## config.mk

```make
export PLATFORM = asap7
export DESIGN_NAME = lsq_issue_arbiter
export DESIGN_NICKNAME = d
export VERILOG_FILES = /design/src/rtl/lsq_pkg.sv /design/src/rtl/rr_arbiter4.sv /design/src/rtl/lsq_issue_arbiter.sv
export SDC_FILE = /design/constraint.sdc
export NUM_CORES = 1
export LEC_CHECK = 0
export BUFFER_PORTS_ARGS = -buffer_cell BUFx2_ASAP7_75t_R
export CORE_MARGIN = 0.75
export CORE_UTILIZATION = 40
export CORNER = TC
export CTS_CLUSTER_DIAMETER = 20
export DETAILED_ROUTE_END_ITERATION = 8
export GPL_TIMING_DRIVEN = 0
export PLACE_DENSITY = 0.77
export SKIP_LAST_GASP = 1
export SLEW_MARGIN = 40
export SYNTH_ARGS = -nofsm -noshare
export SYNTH_HDL_FRONTEND = slang
export SYNTH_HIERARCHICAL = 1
export SYNTH_MINIMUM_KEEP_SIZE = 0
export SYNTH_SLANG_ARGS = --single-unit
```

## constraint.sdc

```tcl
# times in ps, capacitances in fF
create_clock -name clk -period 751 [get_ports clk]
set_clock_uncertainty 10 [all_clocks]
set_input_delay 150.2 -clock clk [delete_from_list [all_inputs] [get_ports clk]]
set_output_delay 150.2 -clock clk [all_outputs]
set_load 2 [all_outputs]
```

## src/rtl/lsq_pkg.sv

```systemverilog
// Shared sizes and the issue record for the LSQ issue arbiter.
package lsq_pkg;

    localparam int NUM_WARPS   = 4;
    localparam int QUEUE_SIZE  = 32;
    localparam int ADDR_WIDTH  = 8;
    localparam int LSQ_CREDITS = QUEUE_SIZE - 1;
    localparam int CW          = $clog2(QUEUE_SIZE) + 1;

    typedef struct packed {
        logic                       instr_bit;
        logic [1:0]                 warp_num;
        logic [3:0]                 dest_reg;
        logic [7:0][ADDR_WIDTH-1:0] addr;
    } lsq_req_t;

endpackage

```

## src/rtl/rr_arbiter4.sv

```systemverilog
// Four-way combinational round-robin arbiter: the first eligible requester
// at or above rr_ptr (modulo 4) wins.
module rr_arbiter4 (
    input  logic [3:0] eligible,
    input  logic [1:0] rr_ptr,
    output logic [3:0] grant
);

    // Walk from the farthest offset down so the nearest eligible one wins last.
    always_comb begin
        grant = '0;
        for (int i = 3; i >= 0; i--) begin
            if (eligible[2'(rr_ptr + 2'(i))]) begin
                grant = 4'(1) << 2'(rr_ptr + 2'(i));
            end
        end
    end

endmodule

```

## src/rtl/lsq_issue_arbiter.sv

```systemverilog
// Arbitrates four warps into the single LSQ write port, tracks LSQ occupancy
// with credits, blocks load WAW hazards per warp and produces writeback strobes.
module lsq_issue_arbiter
    import lsq_pkg::*;
(
    input  logic                                      clk,
    input  logic                                      reset,
    input  logic [NUM_WARPS-1:0]                      req,
    input  logic [NUM_WARPS-1:0]                      req_instr_bit,
    input  logic [NUM_WARPS-1:0][3:0]                 req_dest_reg,
    input  logic [NUM_WARPS-1:0][7:0][ADDR_WIDTH-1:0] req_addr,
    output logic [NUM_WARPS-1:0]                      grant,
    output logic                                      lsq_write_en,
    output logic [1:0]                                lsq_warp_num,
    output logic [3:0]                                lsq_dest_reg,
    output logic [7:0][ADDR_WIDTH-1:0]                lsq_addr,
    output logic                                      lsq_instr_bit,
    input  logic                                      done_bit_q,
    input  logic [1:0]                                warp_num_out_q,
    input  logic [3:0]                                dest_reg_out_q,
    input  logic                                      instr_bit_out_q,
    output logic                                      wb_valid,
    output logic [1:0]                                wb_warp,
    output logic [3:0]                                wb_dest_reg,
    output logic [NUM_WARPS-1:0]                      warp_busy,
    output logic                                      credit_err
);

    logic [CW-1:0]                 credits;
    logic [NUM_WARPS-1:0][CW-1:0]  outstanding;
    logic [NUM_WARPS-1:0][15:0]    sb;
    logic [NUM_WARPS-1:0][15:0]    sb_nxt;
    logic [1:0]                    rr_ptr;
    logic [NUM_WARPS-1:0]          eligible;
    logic [1:0]                    grant_idx;
    logic                          issue;
    logic                          load_done;
    logic                          credit_full;
    lsq_req_t                      grant_req;

    // Eligibility uses the registered scoreboard only; a same-cycle clear does not unblock.
    always_comb begin
        for (int w = 0; w < NUM_WARPS; w++) begin
            eligible[w] = !reset && req[w] && (credits != '0) &&
                          !(!req_instr_bit[w] && sb[w][req_dest_reg[w]]);
        end
    end

    rr_arbiter4 u_arb (
        .eligible (eligible),
        .rr_ptr   (rr_ptr),
        .grant    (grant)
    );

    always_comb begin
        grant_idx = '0;
        for (int w = 0; w < NUM_WARPS; w++) begin
            if (grant[w]) grant_idx = 2'(w);
        end
        grant_req.instr_bit = req_instr_bit[grant_idx];
        grant_req.warp_num  = grant_idx;
        grant_req.dest_reg  = req_dest_reg[grant_idx];
        grant_req.addr      = req_addr[grant_idx];
    end

    assign issue       = |grant;
    assign load_done   = done_bit_q && !instr_bit_out_q;
    assign credit_full = (credits == CW'(LSQ_CREDITS));

    // Clear first so an issue to the same bit in the same cycle still marks it pending.
    always_comb begin
        sb_nxt = sb;
        if (load_done) sb_nxt[warp_num_out_q][dest_reg_out_q] = 1'b0;
        if (issue && !grant_req.instr_bit) sb_nxt[grant_idx][grant_req.dest_reg] = 1'b1;
    end

    always_comb begin
        for (int w = 0; w < NUM_WARPS; w++) begin
            warp_busy[w] = (outstanding[w] != '0);
        end
    end

    always_ff @(posedge clk or posedge reset) begin
        if (reset) begin
            credits     <= CW'(LSQ_CREDITS);
            outstanding <= '0;
            sb          <= '0;
            rr_ptr      <= '0;
            credit_err  <= 1'b0;
        end else begin
            sb <= sb_nxt;
            if (issue && !done_bit_q) begin
                credits <= credits - CW'(1);
            end else if (done_bit_q && !issue && !credit_full) begin
                credits <= credits + CW'(1);
            end
            for (int w = 0; w < NUM_WARPS; w++) begin
                if (grant[w] && !(done_bit_q && warp_num_out_q == 2'(w))) begin
                    outstanding[w] <= outstanding[w] + CW'(1);
                end else if (!grant[w] && done_bit_q && warp_num_out_q == 2'(w) &&
                             outstanding[w] != '0) begin
                    outstanding[w] <= outstanding[w] - CW'(1);
                end
            end
            if (done_bit_q && (credit_full || outstanding[warp_num_out_q] == '0)) begin
                credit_err <= 1'b1;
            end
            if (issue) rr_ptr <= grant_idx + 2'd1;
        end
    end

    // Output stage: LSQ write port and register-file writeback.
    always_ff @(posedge clk or posedge reset) begin
        if (reset) begin
            lsq_write_en  <= 1'b0;
            lsq_warp_num  <= '0;
            lsq_dest_reg  <= '0;
            lsq_addr      <= '0;
            lsq_instr_bit <= 1'b0;
            wb_valid      <= 1'b0;
            wb_warp       <= '0;
            wb_dest_reg   <= '0;
        end else begin
            lsq_write_en <= issue;
            if (issue) begin
                lsq_warp_num  <= grant_req.warp_num;
                lsq_dest_reg  <= grant_req.dest_reg;
                lsq_addr      <= grant_req.addr;
                lsq_instr_bit <= grant_req.instr_bit;
            end
            wb_valid <= load_done;
            if (load_done) begin
                wb_warp     <= warp_num_out_q;
                wb_dest_reg <= dest_reg_out_q;
            end
        end
    end

endmodule

```

; Yosys cells after proc, flatten, opt, wreduce, memory -nomap -nowiden
; Index checks and enable logic that the tools add are counted.
[totals]
ff_bits = 176
latch_bits = 0
ram_bits = 0
rom_bits = 0
n_memories = 0
[op_classes]
n_addsub = 14
mul = 0
div = 0
magnitude_cmp = 16
eq_ne = 4
shift = 4
n_mux = 51
bitwise_logic = 3
n_reduce_logical = 82
[ops]
columns = op, count
row1 = two-way mux 64 bit, 3
row2 = binary-select mux 64 bit (select 2 bit), 1
row3 = two-way mux 6 bit, 11
row4 = bitwise AND 64 bit, 1
row5 = demux 16 bit (select 2 bit), 2
row6 = inverter 64 bit, 1
row7 = OR 64 bit, 1
row8 = logical AND 1 bit, 46
row9 = two-way mux 16 bit, 2
row10 = adder 6 x 1 -> 6 bit (second input constant), 5
row11 = < comparator 4 x 5 -> 1 bit (second input constant), 6
row12 = nonzero test 6 bit, 5
row13 = subtractor 6 x 1 -> 6 bit (second input constant), 5
row14 = logical NOT 1 bit, 22
row15 = two-way mux 4 bit, 5
row16 = < comparator 2 x 3 -> 1 bit (second input constant), 6
row17 = binary-select mux 1 bit (select 4 bit), 4
row18 = left shift 1 x 2 -> 4 bit (first input constant), 4
row19 = binary-select mux 6 bit (select 2 bit), 1
row20 = two-way mux 1 bit, 12
row21 = binary-select mux 1 bit (select 2 bit), 5
row22 = nonzero test 2 bit, 5
row23 = binary-select mux 4 bit (select 2 bit), 1
row24 = demux 1 bit (select 4 bit), 2
row25 = other kinds (12), 18

; Depth between registers and ports, before layout
; Gate-level depths: netlist of the first run.
[depth]
ltp_word = 24
depth_mapped = 20
depth_no_buf = 18

; Hierarchy
; The synthesis of the first run kept the hierarchy.
[by_module_without_submodules]
columns = mod, instances, cells_each, area_each_um2
row1 = lsq_issue_arbiter, 1, 1084, 157.741
row2 = rr_arbiter4, 1, 21, 2.012

; Worst setup path after synthesis of the first run
; Ideal clock, no wire load.
[synth_path]
path_type = input-to-reg
from = in req_dest_reg[0] in the netlist's numbering
to = reg credits[4]
setup_ps = 8.6
arrival_ps = 674.9
required_ps = 732.4
setup_slack_ps = 57.5
cell_stages = 20
cell_sequence = BUFx2 > BUFx2 > NAND2x1 > OA211x2 > NOR2x1 > OA21x2 > OR4x1 > AND4x1 > INVx2 > AO21x1 > AO32x1 > NOR2x2 > AND3x1 > INVx2 > AND2x4 > FAx1 > AND3x1 > AND3x1 > AO21x1 > XNOR2x2
[synth_between]
elab_chain_len = 16
word_cells_on_any_way = 24
classes_between = 15 x mux / 9 x reduce/logical
[synth_lines]
columns = element, line_no
row1 = from (decl), lsq_issue_arbiter.sv:10  ; input logic [NUM_WARPS-1:0][3:0] req_dest_reg,
row2 = binary-select mux 1 bit (select 4 bit) (*), lsq_issue_arbiter.sv:45  ; !(!req_instr_bit[w] && sb[w][req_dest_reg[w]]);
row3 = two-way mux 1 bit (not written as such) (*), lsq_issue_arbiter.sv:45
row4 = logical AND 1 bit (*), lsq_issue_arbiter.sv:45
row5 = logical NOT 1 bit (*), lsq_issue_arbiter.sv:45
row6 = logical AND 1 bit (*), lsq_issue_arbiter.sv:44  ; eligible[w] = !reset && req[w] && (credits != '0) &&
row7 = named net eligible[0], lsq_issue_arbiter.sv:34  ; logic [NUM_WARPS-1:0] eligible;
row8 = binary-select mux 1 bit (select 2 bit), rr_arbiter4.sv:13  ; if (eligible[2'(rr_ptr + 2'(i))]) begin
row9 = two-way mux 1 bit (not written as such), rr_arbiter4.sv:13
row10 = two-way mux 4 bit (3 in series), rr_arbiter4.sv:13
row11 = two-way mux 4 bit (*), rr_arbiter4.sv:13
row12 = named net grant[2], lsq_issue_arbiter.sv:12  ; output logic [NUM_WARPS-1:0] grant,
row13 = OR reduction 4 bit (*), lsq_issue_arbiter.sv:66  ; assign issue = |grant;
row14 = logical NOT 1 bit, lsq_issue_arbiter.sv:94  ; end else if (done_bit_q && !issue && !credit_full) begin
row15 = logical AND 1 bit (2 in series), lsq_issue_arbiter.sv:94
row16 = nonzero test 2 bit (no line), n/a
row17 = to (signal assigned), lsq_issue_arbiter.sv:85  ; credits <= CW'(LSQ_CREDITS);
row18 = to (signal assigned), lsq_issue_arbiter.sv:93  ; credits <= credits - CW'(1);
row19 = to (signal assigned), lsq_issue_arbiter.sv:95  ; credits <= credits + CW'(1);
row20 = to (decl), lsq_issue_arbiter.sv:29  ; logic [CW-1:0] credits;
; Mark *: on every way through the listed nets, which the timed path passes. The rest lies on a longest branch. The select of a mux whose other input is x is not followed.
; A chain may end at the register's enable or synchronous reset.

; Final worst setup path of the first run
[layout_path]
from = in req_dest_reg[8] in the netlist's numbering
to = reg credits[4]
[layout_between]
elab_chain_len = 16
word_cells_on_any_way = 24
classes_between = 15 x mux / 9 x reduce/logical
[layout_lines]
columns = element, line_no
row1 = binary-select mux 1 bit (select 4 bit) (*), lsq_issue_arbiter.sv:45
row2 = two-way mux 1 bit (not written as such) (*), lsq_issue_arbiter.sv:45
row3 = logical AND 1 bit (*), lsq_issue_arbiter.sv:45
row4 = logical NOT 1 bit (*), lsq_issue_arbiter.sv:45
row5 = logical AND 1 bit (*), lsq_issue_arbiter.sv:44
row6 = named net eligible[2], lsq_issue_arbiter.sv:34
row7 = binary-select mux 1 bit (select 2 bit), rr_arbiter4.sv:13
row8 = two-way mux 1 bit (not written as such), rr_arbiter4.sv:13
row9 = two-way mux 4 bit (3 in series), rr_arbiter4.sv:13
row10 = two-way mux 4 bit (*), rr_arbiter4.sv:13
row11 = OR reduction 4 bit (*), lsq_issue_arbiter.sv:66
row12 = logical NOT 1 bit, lsq_issue_arbiter.sv:94
row13 = logical AND 1 bit (2 in series), lsq_issue_arbiter.sv:94
row14 = nonzero test 2 bit (no line), n/a
; Marked as above.

==> flow_metrics.py, run 1 <==
metrics = {
    "route": {
        "antenna_left": 0,
        "vias": 13830,
        "wl_per_cell_um": 2.687,
        "drt_wl_total_mm": 4.912,
        "initialDrtViolationCount": 298,
        "drcViolationCount": 0,
        "firstDrtPassIters": 4,
        "vias_per_cell": 7.568,
    },
    "yosys": {
        "ys_types": 46,
        "synth_area_per_cell_um2": 0.1446,
        "ys_seq_elements": 176,
        "yosysTopAreaCellShare": 0.4176,
        "synth_top_cells_by_area": "DFFASRHQNx1 42%, AO222x2 7.2%, OA21x2 6.8%",
        "postSynth.asyncResetShare": 1.000,
        "yosysWarnings": 33,
        "yosysSeqAreaShare": 0.4176,
        "synth_ff_type": "DFFASRHQNx1",
        "syn_inst": 1105,
        "yosysTopAreaCell": "DFFASRHQNx1",
        "netlist_area_um2": 159.8,
    },
    "sta": {
        "tns_ps": 0,
        "slew_violations": 0,
        "fmax_mhz": 1504,
        "tightest_slew_ps": 93.33,
        "fin_crit_sh": 0.8855,
        "period_needed_ps": 665.0,
        "finalHoldViolations": 0,
        "rsz0062_at_grt": "false",
        "setup_violations": 0,
        "finalWorstSetupSlack_ps": 86.01,
        "relSlewSlack": 0.7083,
    },
    "clocking": {
        "cts_tree": "built",
        "hold_buffers": 0,
        "ctsResizeCount": 0,
        "clk_latency_ps": 88,
        "cts-buffers-inserted": 17,
        "clkTransAtPathRegs_ps": 16,
        "cts.root.buffer_cell": "BUFx4",
        "cts_setup_buffers": 0,
        "clk_path_buf_depth": 2,
        "htreeDepth": 4,
        "clock_sinks": 176,
    },
    "critical_path": {
        "worstSetupStartpointType": "primary input",
        "r2r_slack_ps": 156,
        "cpPeakStageDelay_ps": 51,
        "crit_top_cell": "AND3x1",
        "crit_type": "in2reg",
        "crit_chain": "BUFx2, INVx1, AO21x1, OA21x2, OA21x2, OR4x1, AND4x1, OR2x2, NAND2x1, OA211x2, BUFx6f, NOR2x2, AND3x1, INVx2, AND2x4, FAx1, AND3x1, AND3x1, AO21x1, XNOR2x2",
        "r2r_cells": 18,
        "slowest_stage": "AND4x1",
        "path_depth": 20,
        "worstPathMaxFanout": 10,
        "cp.buffers_inverters": 4,
        "critical_path_required_ps": 803,
        "cp-end-kind": "flop",
        "worst_ep_arrival_time_ps": 717,
        "cp_top_family": "simple AND/OR/NAND/NOR gates",
    },
    "worst_hold_path": {
        "hold_class": "reg2reg",
        "hold_depth": 1,
    },
    "power": {
        "power.total_w": 0.001327,
        "power_density_nw_per_um2": 6481,
        "p_leak_nw": 150.8,
        "ir_drop_mv": 2.447,
    },
    "floorplan": {
        "die_h_um": 21.48,
        "dieArea_um2": 461.6,
        "die_width_um": 21.48,
        "core_area_um2": 392.7,
        "boundaryPins": 378,
        "start_util": 0.4068,
        "rows": 73,
    },
    "final_layout": {
        "final_layout_size_suffix_gt1_frac": 0.4988,
        "reg.largest.list": "lsq_addr x64, sb x64, outstanding x24",
        "final_util": 0.5215,
        "n_antenna_cell": 0,
        "final_nets": 1964,
        "areaGrowthSynthToFinish_pct": 28.20,
    },
    "grt": {
        "grt_usage": 0.1254,
        "grt_remaining_overflow": 0,
        "grt_pass1_vias": 12580,
        "grt_pass1_wl_mm": 7.147,
        "grt_max_degree": 65,
    },
    "placement": {
        "pre_cts_ws_ps": 10.31,
        "hpwl_mm": 3.908,
        "portBuffers": 368,
        "gp_congestion": 0.6174,
    },
    "status": {
        "status": "finished, final reports clean",
    },
    "job": {
        "maxCapViolations": 0,
    },
}
[cell families after synthesis]
group | Yosys count | synth area share
AO/OA/AOI/OAI | 445 | 0.3361
XOR/XNOR | 25 | 0.02519
adder cells (fa/ha/maj) | 5 | 0.006389
buffers and inverters | 238 | 0.08707
flip-flops | 176 | 0.4176
other | 1 | 0.0002738
AND/OR/NAND/NOR | 215 | 0.1273
[worst reg2reg max path: stages, from the launching register on]
cell and delay [ps]:
DFFASRHQNx1 63, NAND2x1 12, OA211x2 36, INVx1 9, OA211x2 26, OR4x1 16, AND4x1 55, INVx2 18
AO21x1 24, AO32x1 58, NOR2x2 22, AND3x1 35, INVx2 25, AND2x4 31, FAx1 31, AND3x1 36
AND3x1 26, AO21x1 18, XNOR2x2 23
[placed cells by master, fill, tap and decap left out, drive strengths merged, types with 7 or more instances in the layout]
cell and n:
XOR2 15, AO32 10, XNOR2 10, OR2 7, AND3 29, AOI21 31, OA22 63, DFFASRHQN 176
AND4 13, NAND2 48, OR3 18, OA21 107, AND2 54, OAI21 35, OR4 18, TIEHI 176
AO21 105, NOR2 21, INV 170, OA211 15, BUF 470, AO222 66
[metal layers]
layer  track usage  routed length (µm)  vias up
M5         0.04046                 245        2
M7               0                   0        -
M3          0.2600                2395     1209
M4         0.04547                 740      223
M6               0                   0        0
M1               -                   -     4914
M2          0.2684                1530     7486
[synthesized netlist by cell type, types with 6 or more instances]
cell type / number
AO222x2: 66
OR2x2: 7
BUFx2: 55
DFFASRHQNx1: 176
AND3x1: 29
XOR2x2: 14
INVx1: 155
AOI21x1: 31
OR4x1: 18
NAND2x1: 44
BUFx3: 7
OA211x2: 15
AO32x1: 10
OR3x1: 18
OA22x2: 63
AO21x1: 101
BUFx6f: 7
NOR2x1: 16
INVx2: 6
OAI21x1: 35
AND2x2: 51
OA21x2: 107
AND4x1: 13
XNOR2x2: 10
[area by class of cell]
| cell class | instances | area (µm²) |
|---|---|---|
| Tie cell | 176 | 7.698 |
| Buffer | 74 | 6.517 |
| Inverter | 164 | 7.494 |
| Clock inverter | 6 | 0.5103 |
| Clock buffer | 26 | 4.826 |
| Timing Repair Buffer | 370 | 27.70 |
| Multi-Input combinational cell | 690 | 79.08 |
| Fill cell | 2026 | 187.9 |
| Sequential cell | 176 | 66.72 |
| Tap cell | 146 | 4.257 |
[path summary, 6_finish.rpt]
path | startpoint | to
worst max-delay path | req_dest_reg[8] | credits[4]
worst min-delay path | lsq_instr_bit | lsq_instr_bit
worst max register to register | sb[7] | credits[4]
worst min register to register | lsq_instr_bit | lsq_instr_bit
max in group asynchronous | reset | sb[11]
min in group asynchronous | reset | sb[54]
[through the flow]
stage	cells	hold slack, ps	area, µm²
after global routing	1828	49.61	204.8
after detailed placement	1796	47.34	199.5
final	1828	46.50	204.8
after floorplan	1280	44.76	167.4
after global placement	1794	46.81	198.5
after CTS	1828	47.03	204.8
[where the power goes]
part	switching [W]	leakage (nW)	total, W	internal, W
registers	0.0000662	32.8	0.000489	0.000423
logic	0.000303	110	0.000601	0.000298
clock network	0.000103	7.63	0.000237	0.000134
Power figures use the tool's default switching activity.
==> run 2: changes to the inputs <==
Settings changed: CORE_UTILIZATION 40 to 37, CTS_CLUSTER_SIZE set to 16, PLACE_DENSITY 0.77 to 0.73.
==> run 2 against run 1 <==
Non-clock buffer count unchanged. Maximum frequency barely moved. Sequential power hardly changed. Combinational power shrank 0.7%. Global-route usage fell by 0.98 points. Core utilization down 4.0 points. Critical path depth fell by 8. First-iteration DRC count up 26%.
==> flow_metrics.py, run 2 (synthesized netlist as in run 1, its figures left out) <==
metrics = {
    "sta": {
        "tns_ps": 0,
        "finalHoldViolations": 0,
        "rsz0062_at_grt": "false",
        "relSlewSlack": 0.4868,
        "slew_violations": 0,
        "setup_violations": 0,
        "period_needed_ps": 664.7,
        "tightest_slew_ps": 164.2,
        "fin_crit_sh": 0.8851,
        "fmax_mhz": 1504,
    },
    "route": {
        "drcViolationCount": 0,
        "antenna_left": 0,
        "wl_m2_mm": 1.648,
        "initialDrtViolationCount": 374,
        "wl_m3_mm": 2.343,
        "vias_per_cell": 7.507,
        "drt_wl_total_mm": 4.838,
        "wl_per_cell_um": 2.638,
        "firstDrtPassIters": 4,
        "dr_wl_m4_um": 661,
        "vias": 13770,
    },
    "final_layout": {
        "fillCellCount": 2148,
        "reg.largest.list": "lsq_addr x64, sb x64, outstanding x24",
        "n_antenna_cell": 0,
        "final_layout_size_suffix_gt1_frac": 0.4988,
        "seq_area_um2": 66.72,
        "final_cell_mix": "423 x BUFx2, 176 x DFFASRHQNx1, 176 x TIEHIx1, 154 x INVx1, 107 x OA21x2",
        "layout_commonest_cell": "BUFx2",
        "final_nets": 1964,
        "areaGrowthSynthToFinish_pct": 28.34,
        "multi_input_area_um2": 79.08,
    },
    "floorplan": {
        "start_util": 0.3754,
        "dieArea_um2": 496.3,
        "die_h_um": 22.28,
        "rows": 76,
        "die_width_um": 22.28,
        "core_area_um2": 425.5,
        "boundaryPins": 378,
    },
    "status": {
        "status": "finished, final reports clean",
    },
    "power": {
        "ir_drop_mv": 2.324,
        "power.total_w": 0.001326,
        "switching_power_w": 0.0004733,
        "pwr-share-seq": 0.369,
        "swShare": 0.3570,
        "p_leak_nw": 151.0,
        "power_density_nw_per_um2": 6467,
        "p_clk_frac": 0.180,
        "p_comb_frac": 0.450,
        "internal_power_w": 0.0008524,
    },
    "clocking": {
        "cts_setup_buffers": 0,
        "ctsResizeCount": 0,
        "cts.root.buffer_cell": "BUFx4",
        "cts-buffers-inserted": 17,
        "clock_sinks": 176,
        "clkTransAtPathRegs_ps": 17,
        "cts_tree": "built",
        "hold_buffers": 0,
        "clk_latency_ps": 88,
        "clk_path_buf_depth": 2,
        "htreeDepth": 4,
    },
    "placement": {
        "portBuffers": 368,
        "gp_congestion": 0.6150,
        "hpwl_mm": 3.829,
    },
    "critical_path": {
        "worst_ep_arrival_time_ps": 504,
        "critical_path_required_ps": 591,
        "worstSetupStartpointType": "primary input",
        "worstPathMaxFanout": 10,
        "crit_type": "in2out",
        "cp-end-kind": "primary output",
    },
    "grt": {
        "grt_pass1_vias": 12410,
        "grt_remaining_overflow": 0,
        "grt_max_degree": 63,
        "grt_usage": 0.1156,
        "grt_pass1_wl_mm": 7.203,
    },
    "job": {
        "maxCapViolations": 0,
    },
    "worst_hold_path": {
        "hold_class": "reg2reg",
    },
}
run 2: per-stage QoR:
stage	utilization	cells	hold slack (ps)	setup WS (ps)	cell area [µm²]
4_1_cts	0.4818	1834	47.45	87.71	205.0
5_1_grt	0.4818	1834	49.01	74.17	205.0
3_5_place_dp	0.4692	1802	47.94	7.944	199.6
6_report	0.4818	1834	47.61	86.32	205.0
3_3_place_gp	0.4669	1800	46.93	14.00	198.7
2_1_floorplan	-	1280	44.76	57.49	167.4
run 2: layout make-up:
type	count	share of cell area
tie cells	176	0.03755
repair buffers	370	0.1351
plain buffers	74	0.03179
clock buffers	23	0.02226
inverters	164	0.03655
well taps	152	0.02162
clock inverters	9	0.003982
multi-input cells	690	0.3857
flip-flops and latches	176	0.3254
run 2: power groups by stage:
| stage | logic (W) | clock network [W] | registers [W] |
|---|---|---|---|
| 4_1_cts | 0.000596 | 0.000243 | 0.000489 |
| 3_5_place_dp | 0.000594 | 0 | 0.000496 |
| 2_1_floorplan | 0.000441 | 0 | 0.000488 |
| 6_report | 0.000597 | 0.000239 | 0.000489 |
| 5_1_grt | 0.000622 | 0.000252 | 0.000496 |
| 3_3_place_gp | 0.000588 | 0 | 0.000496 |
run 2: worst max-delay path, stage by stage:
cell and delay, ps:
BUFx2 24, BUFx2 36, NAND2x1 11, OA211x2 37, NOR2x1 10, OA21x2 21
OR4x1 16, AND4x1 55, INVx2 17, AO21x1 25, AO32x1 59, BUFx2 38
run 2: worst paths after layout:
check,to,slack [ps],from,depth (start not counted)
worst max-delay path,grant[2],86,req_dest_reg[0],12
worst max register to register,credits[4],155,sb[37],19
min in group asynchronous,outstanding[14],71,reset,2
worst min register to register,lsq_instr_bit,48,lsq_instr_bit,1
max in group asynchronous,sb[29],464,reset,4
worst min-delay path,lsq_instr_bit,48,lsq_instr_bit,1
run 2: metal layers:
layer / GRT usage / share of wire
M2: 0.2593 / 0.34
M3: 0.2348 / 0.48
M4: 0.03872 / 0.14
M5: 0.03212 / 0.038
M6: 0 / 0
M7: 0 / 0
==> run 3: changes to the inputs <==
Settings changed: PLACE_DENSITY 0.73 to 0.72, SYNTH_HIERARCHICAL 1 to not set, SYNTH_MINIMUM_KEEP_SIZE 0 to not set.
Clock period 751 ps to 530 ps, I/O delays scaled along.
==> run 3 against run 2 <==
The run now ends with negative setup slack unresolved. Final cell count rose by 17%. Core utilization rose by 1.4 points. Non-clock buffer count rose by 77. Die area rose by 7.7%. Global-route usage rose by 0.26 points. Critical path type is now reg2reg.
==> flow_metrics.py, run 3 <==
metrics = {
    "floorplan": {
        "dieArea_um2": 534.5,
        "die_h_um": 23.12,
        "boundaryPins": 378,
        "start_util": 0.3753,
        "core_area_um2": 460.7,
        "rows": 79,
        "die_width_um": 23.12,
    },
    "power": {
        "swShare": 0.3522,
        "pwr-share-seq": 0.326,
        "power.total_w": 0.001988,
        "ir_drop_mv": 3.686,
        "p_comb_frac": 0.466,
        "p_leak_nw": 182.5,
        "p_clk_frac": 0.209,
        "switching_power_w": 0.0007000,
        "power_density_nw_per_um2": 8705,
        "internal_power_w": 0.001287,
    },
    "critical_path": {
        "crit_type": "reg2reg",
        "worstSetupStartpointType": "flop",
        "path_depth": 16,
        "critical_path_required_ps": 580,
        "worst_ep_arrival_time_ps": 594,
        "r2r_slack_ps": -14,
        "cpPeakStageDelay_ps": 65,
        "r2r-start": "sb[55]",
        "cp.buffers_inverters": 2,
        "r2r_end": "credits[4]",
        "crit_top_cell": "AND2x4",
        "slowest_stage": "DFFASRHQNx1",
        "cp-end-kind": "flop",
        "worstPathMaxFanout": 7,
        "r2r_cells": 16,
        "cp_top_family": "simple AND/OR/NAND/NOR gates",
        "crit_chain": "AND2x4, AO21x1, AO222x2, OR4x1, AO21x1, AO221x1, BUFx6f, AND3x4, AND2x4, INVx6, AND2x4, FAx1, OR2x2, OR3x1, OA21x2, XOR2x2",
    },
    "route": {
        "wl_per_cell_um": 2.528,
        "initialDrtViolationCount": 365,
        "firstDrtPassIters": 4,
        "vias": 15740,
        "drt_wl_total_mm": 5.425,
        "antenna_left": 0,
        "vias_per_cell": 7.335,
        "drcViolationCount": 0,
    },
    "final_layout": {
        "final_area_um2": 228.3,
        "final_nets": 2275,
        "fillCellCount": 2410,
        "reg.largest.list": "lsq_addr x64, sb x64, outstanding x24",
        "areaGrowthSynthToFinish_pct": 32.02,
        "layout.cells.non_filler": 2146,
        "final_layout_size_suffix_gt1_frac": 0.4603,
        "layout_commonest_cell": "BUFx2",
        "n_antenna_cell": 0,
        "final_cell_mix": "440 x BUFx2, 252 x AO21x1, 179 x AND2x2, 176 x DFFASRHQNx1, 176 x TIEHIx1",
    },
    "yosys": {
        "synth_top_cells_by_area": "DFFASRHQNx1 39%, AO21x1 13%, AND2x2 9.4%",
        "synth_area_per_cell_um2": 0.1275,
        "syn_inst": 1356,
        "postSynth.asyncResetShare": 1.000,
        "yosysWarnings": 1,
        "yosysTopAreaCell": "DFFASRHQNx1",
        "yosysTopAreaCellShare": 0.3858,
        "synth_ff_type": "DFFASRHQNx1",
        "yosysSeqAreaShare": 0.3858,
        "synthTopCellsByCount": "253 x AO21x1, 185 x AND2x2, 176 x DFFASRHQNx1, 142 x INVx1, 90 x BUFx2",
        "ys_seq_elements": 176,
        "netlist_area_um2": 172.9,
        "synth_most_common_cell": "AO21x1",
        "ys_types": 38,
    },
    "clocking": {
        "clk_latency_ps": 81,
        "cts-buffers-inserted": 17,
        "cts_tree": "built",
        "clock_sinks": 176,
        "htreeDepth": 4,
        "hold_buffers": 0,
        "clk_path_buf_depth": 2,
        "cts.root.buffer_cell": "BUFx8",
        "clkTransAtPathRegs_ps": 15,
    },
    "sta": {
        "tightest_slew_ps": 114.4,
        "fin_crit_sh": 1.027,
        "rsz0062_at_grt": "true",
        "relSlewSlack": 0.6426,
        "tns_ps": -191.1,
        "finalWorstSetupSlack_ps": -14.41,
        "period_needed_ps": 544.4,
        "fmax_mhz": 1837,
        "slew_violations": 0,
        "finalHoldViolations": 0,
        "setup_violations": 43,
    },
    "placement": {
        "portBuffers": 373,
        "gp_congestion": 0.5994,
        "hpwl_mm": 4.182,
        "dpl.cell_count": 2064,
        "post_dp_cell_area_um2": 214.7,
    },
    "grt": {
        "grt_pass1_wl_mm": 7.880,
        "grt_pass1_vias": 13990,
        "grt_remaining_overflow": 0,
        "grt_max_degree": 63,
        "grt_usage": 0.1182,
    },
    "worst_hold_path": {
        "hold_class": "in2async",
    },
    "job": {
        "maxCapViolations": 0,
    },
    "status": {
        "status": "finished with violations",
        "violations": "negative setup slack",
    },
}
run 3: cell families after synthesis:
family / share of synthesized area
buffers and inverters: 0.07908
adder cells (fa/ha/maj): 0.01062
AO/OA/AOI/OAI: 0.2704
flip-flops: 0.3858
AND/OR/NAND/NOR: 0.2353
other: 0.0002529
XOR/XNOR: 0.01855
run 3: repair_timing:
item                       in CTS  in global routing
pin swaps                      44                 41
cloned                          0                  5
setup endpoints to repair     132                140
resized for setup              53                 33
setup buffers                  33                 20
run 3: layout make-up:
cell class                 instances  area, µm²  area share
sequential                       176      66.72      0.2922
inverter                         145      6.794     0.02976
multi-input combinational        939      93.81      0.4109
tie                              176      7.698     0.03372
tap                              158      4.607     0.02018
clock inverter                     7     0.8311    0.003640
buffer                            90      7.975     0.03493
clock buffer                      24      6.153     0.02695
timing repair buffer             431      33.72      0.1477
run 3: worst max-delay path by stage:
stage / slack, ps / to / startpoint
2_1_floorplan: -74 / credits[4] / req_dest_reg[8]
3_3_place_gp: -157 / credits[4] / req_dest_reg[0]
3_5_place_dp: -161 / credits[4] / req_dest_reg[0]
4_1_cts: -22 / outstanding[5] / sb[39]
5_1_grt: -30 / outstanding[5] / sb[39]
6_report: -14 / credits[4] / sb[55]
run 3: power by group through the flow:
| stage | sequential, W | clock (W) | combinational [W] |
|---|---|---|---|
| 6_report | 0.000647 | 0.000415 | 0.000925 |
| 5_1_grt | 0.000655 | 0.000431 | 0.000965 |
| 4_1_cts | 0.000648 | 0.000419 | 0.000902 |
| 3_5_place_dp | 0.000659 | 0 | 0.000867 |
| 3_3_place_gp | 0.000660 | 0 | 0.000858 |
| 2_1_floorplan | 0.000651 | 0 | 0.000651 |
run 3: metal layers:
metal  GRT usage  vias up  wire (µm)
M6             0        0          0
M5       0.03326        4        216
M7             0        -          0
M3        0.2327     1360       2556
M1             -     5721          -
M2        0.2764     8448       1784
M4       0.03776      207        867
run 3: through the flow:
step	util	setup WS, ps	hold slack (ps)
6_report	0.4955	-14.41	40.53
5_1_grt	0.4955	-29.81	37.11
4_1_cts	0.4896	-21.96	40.14
3_5_place_dp	0.4661	-161.1	49.83
3_3_place_gp	0.4640	-156.7	47.71
2_1_floorplan	-	-74.11	45.13
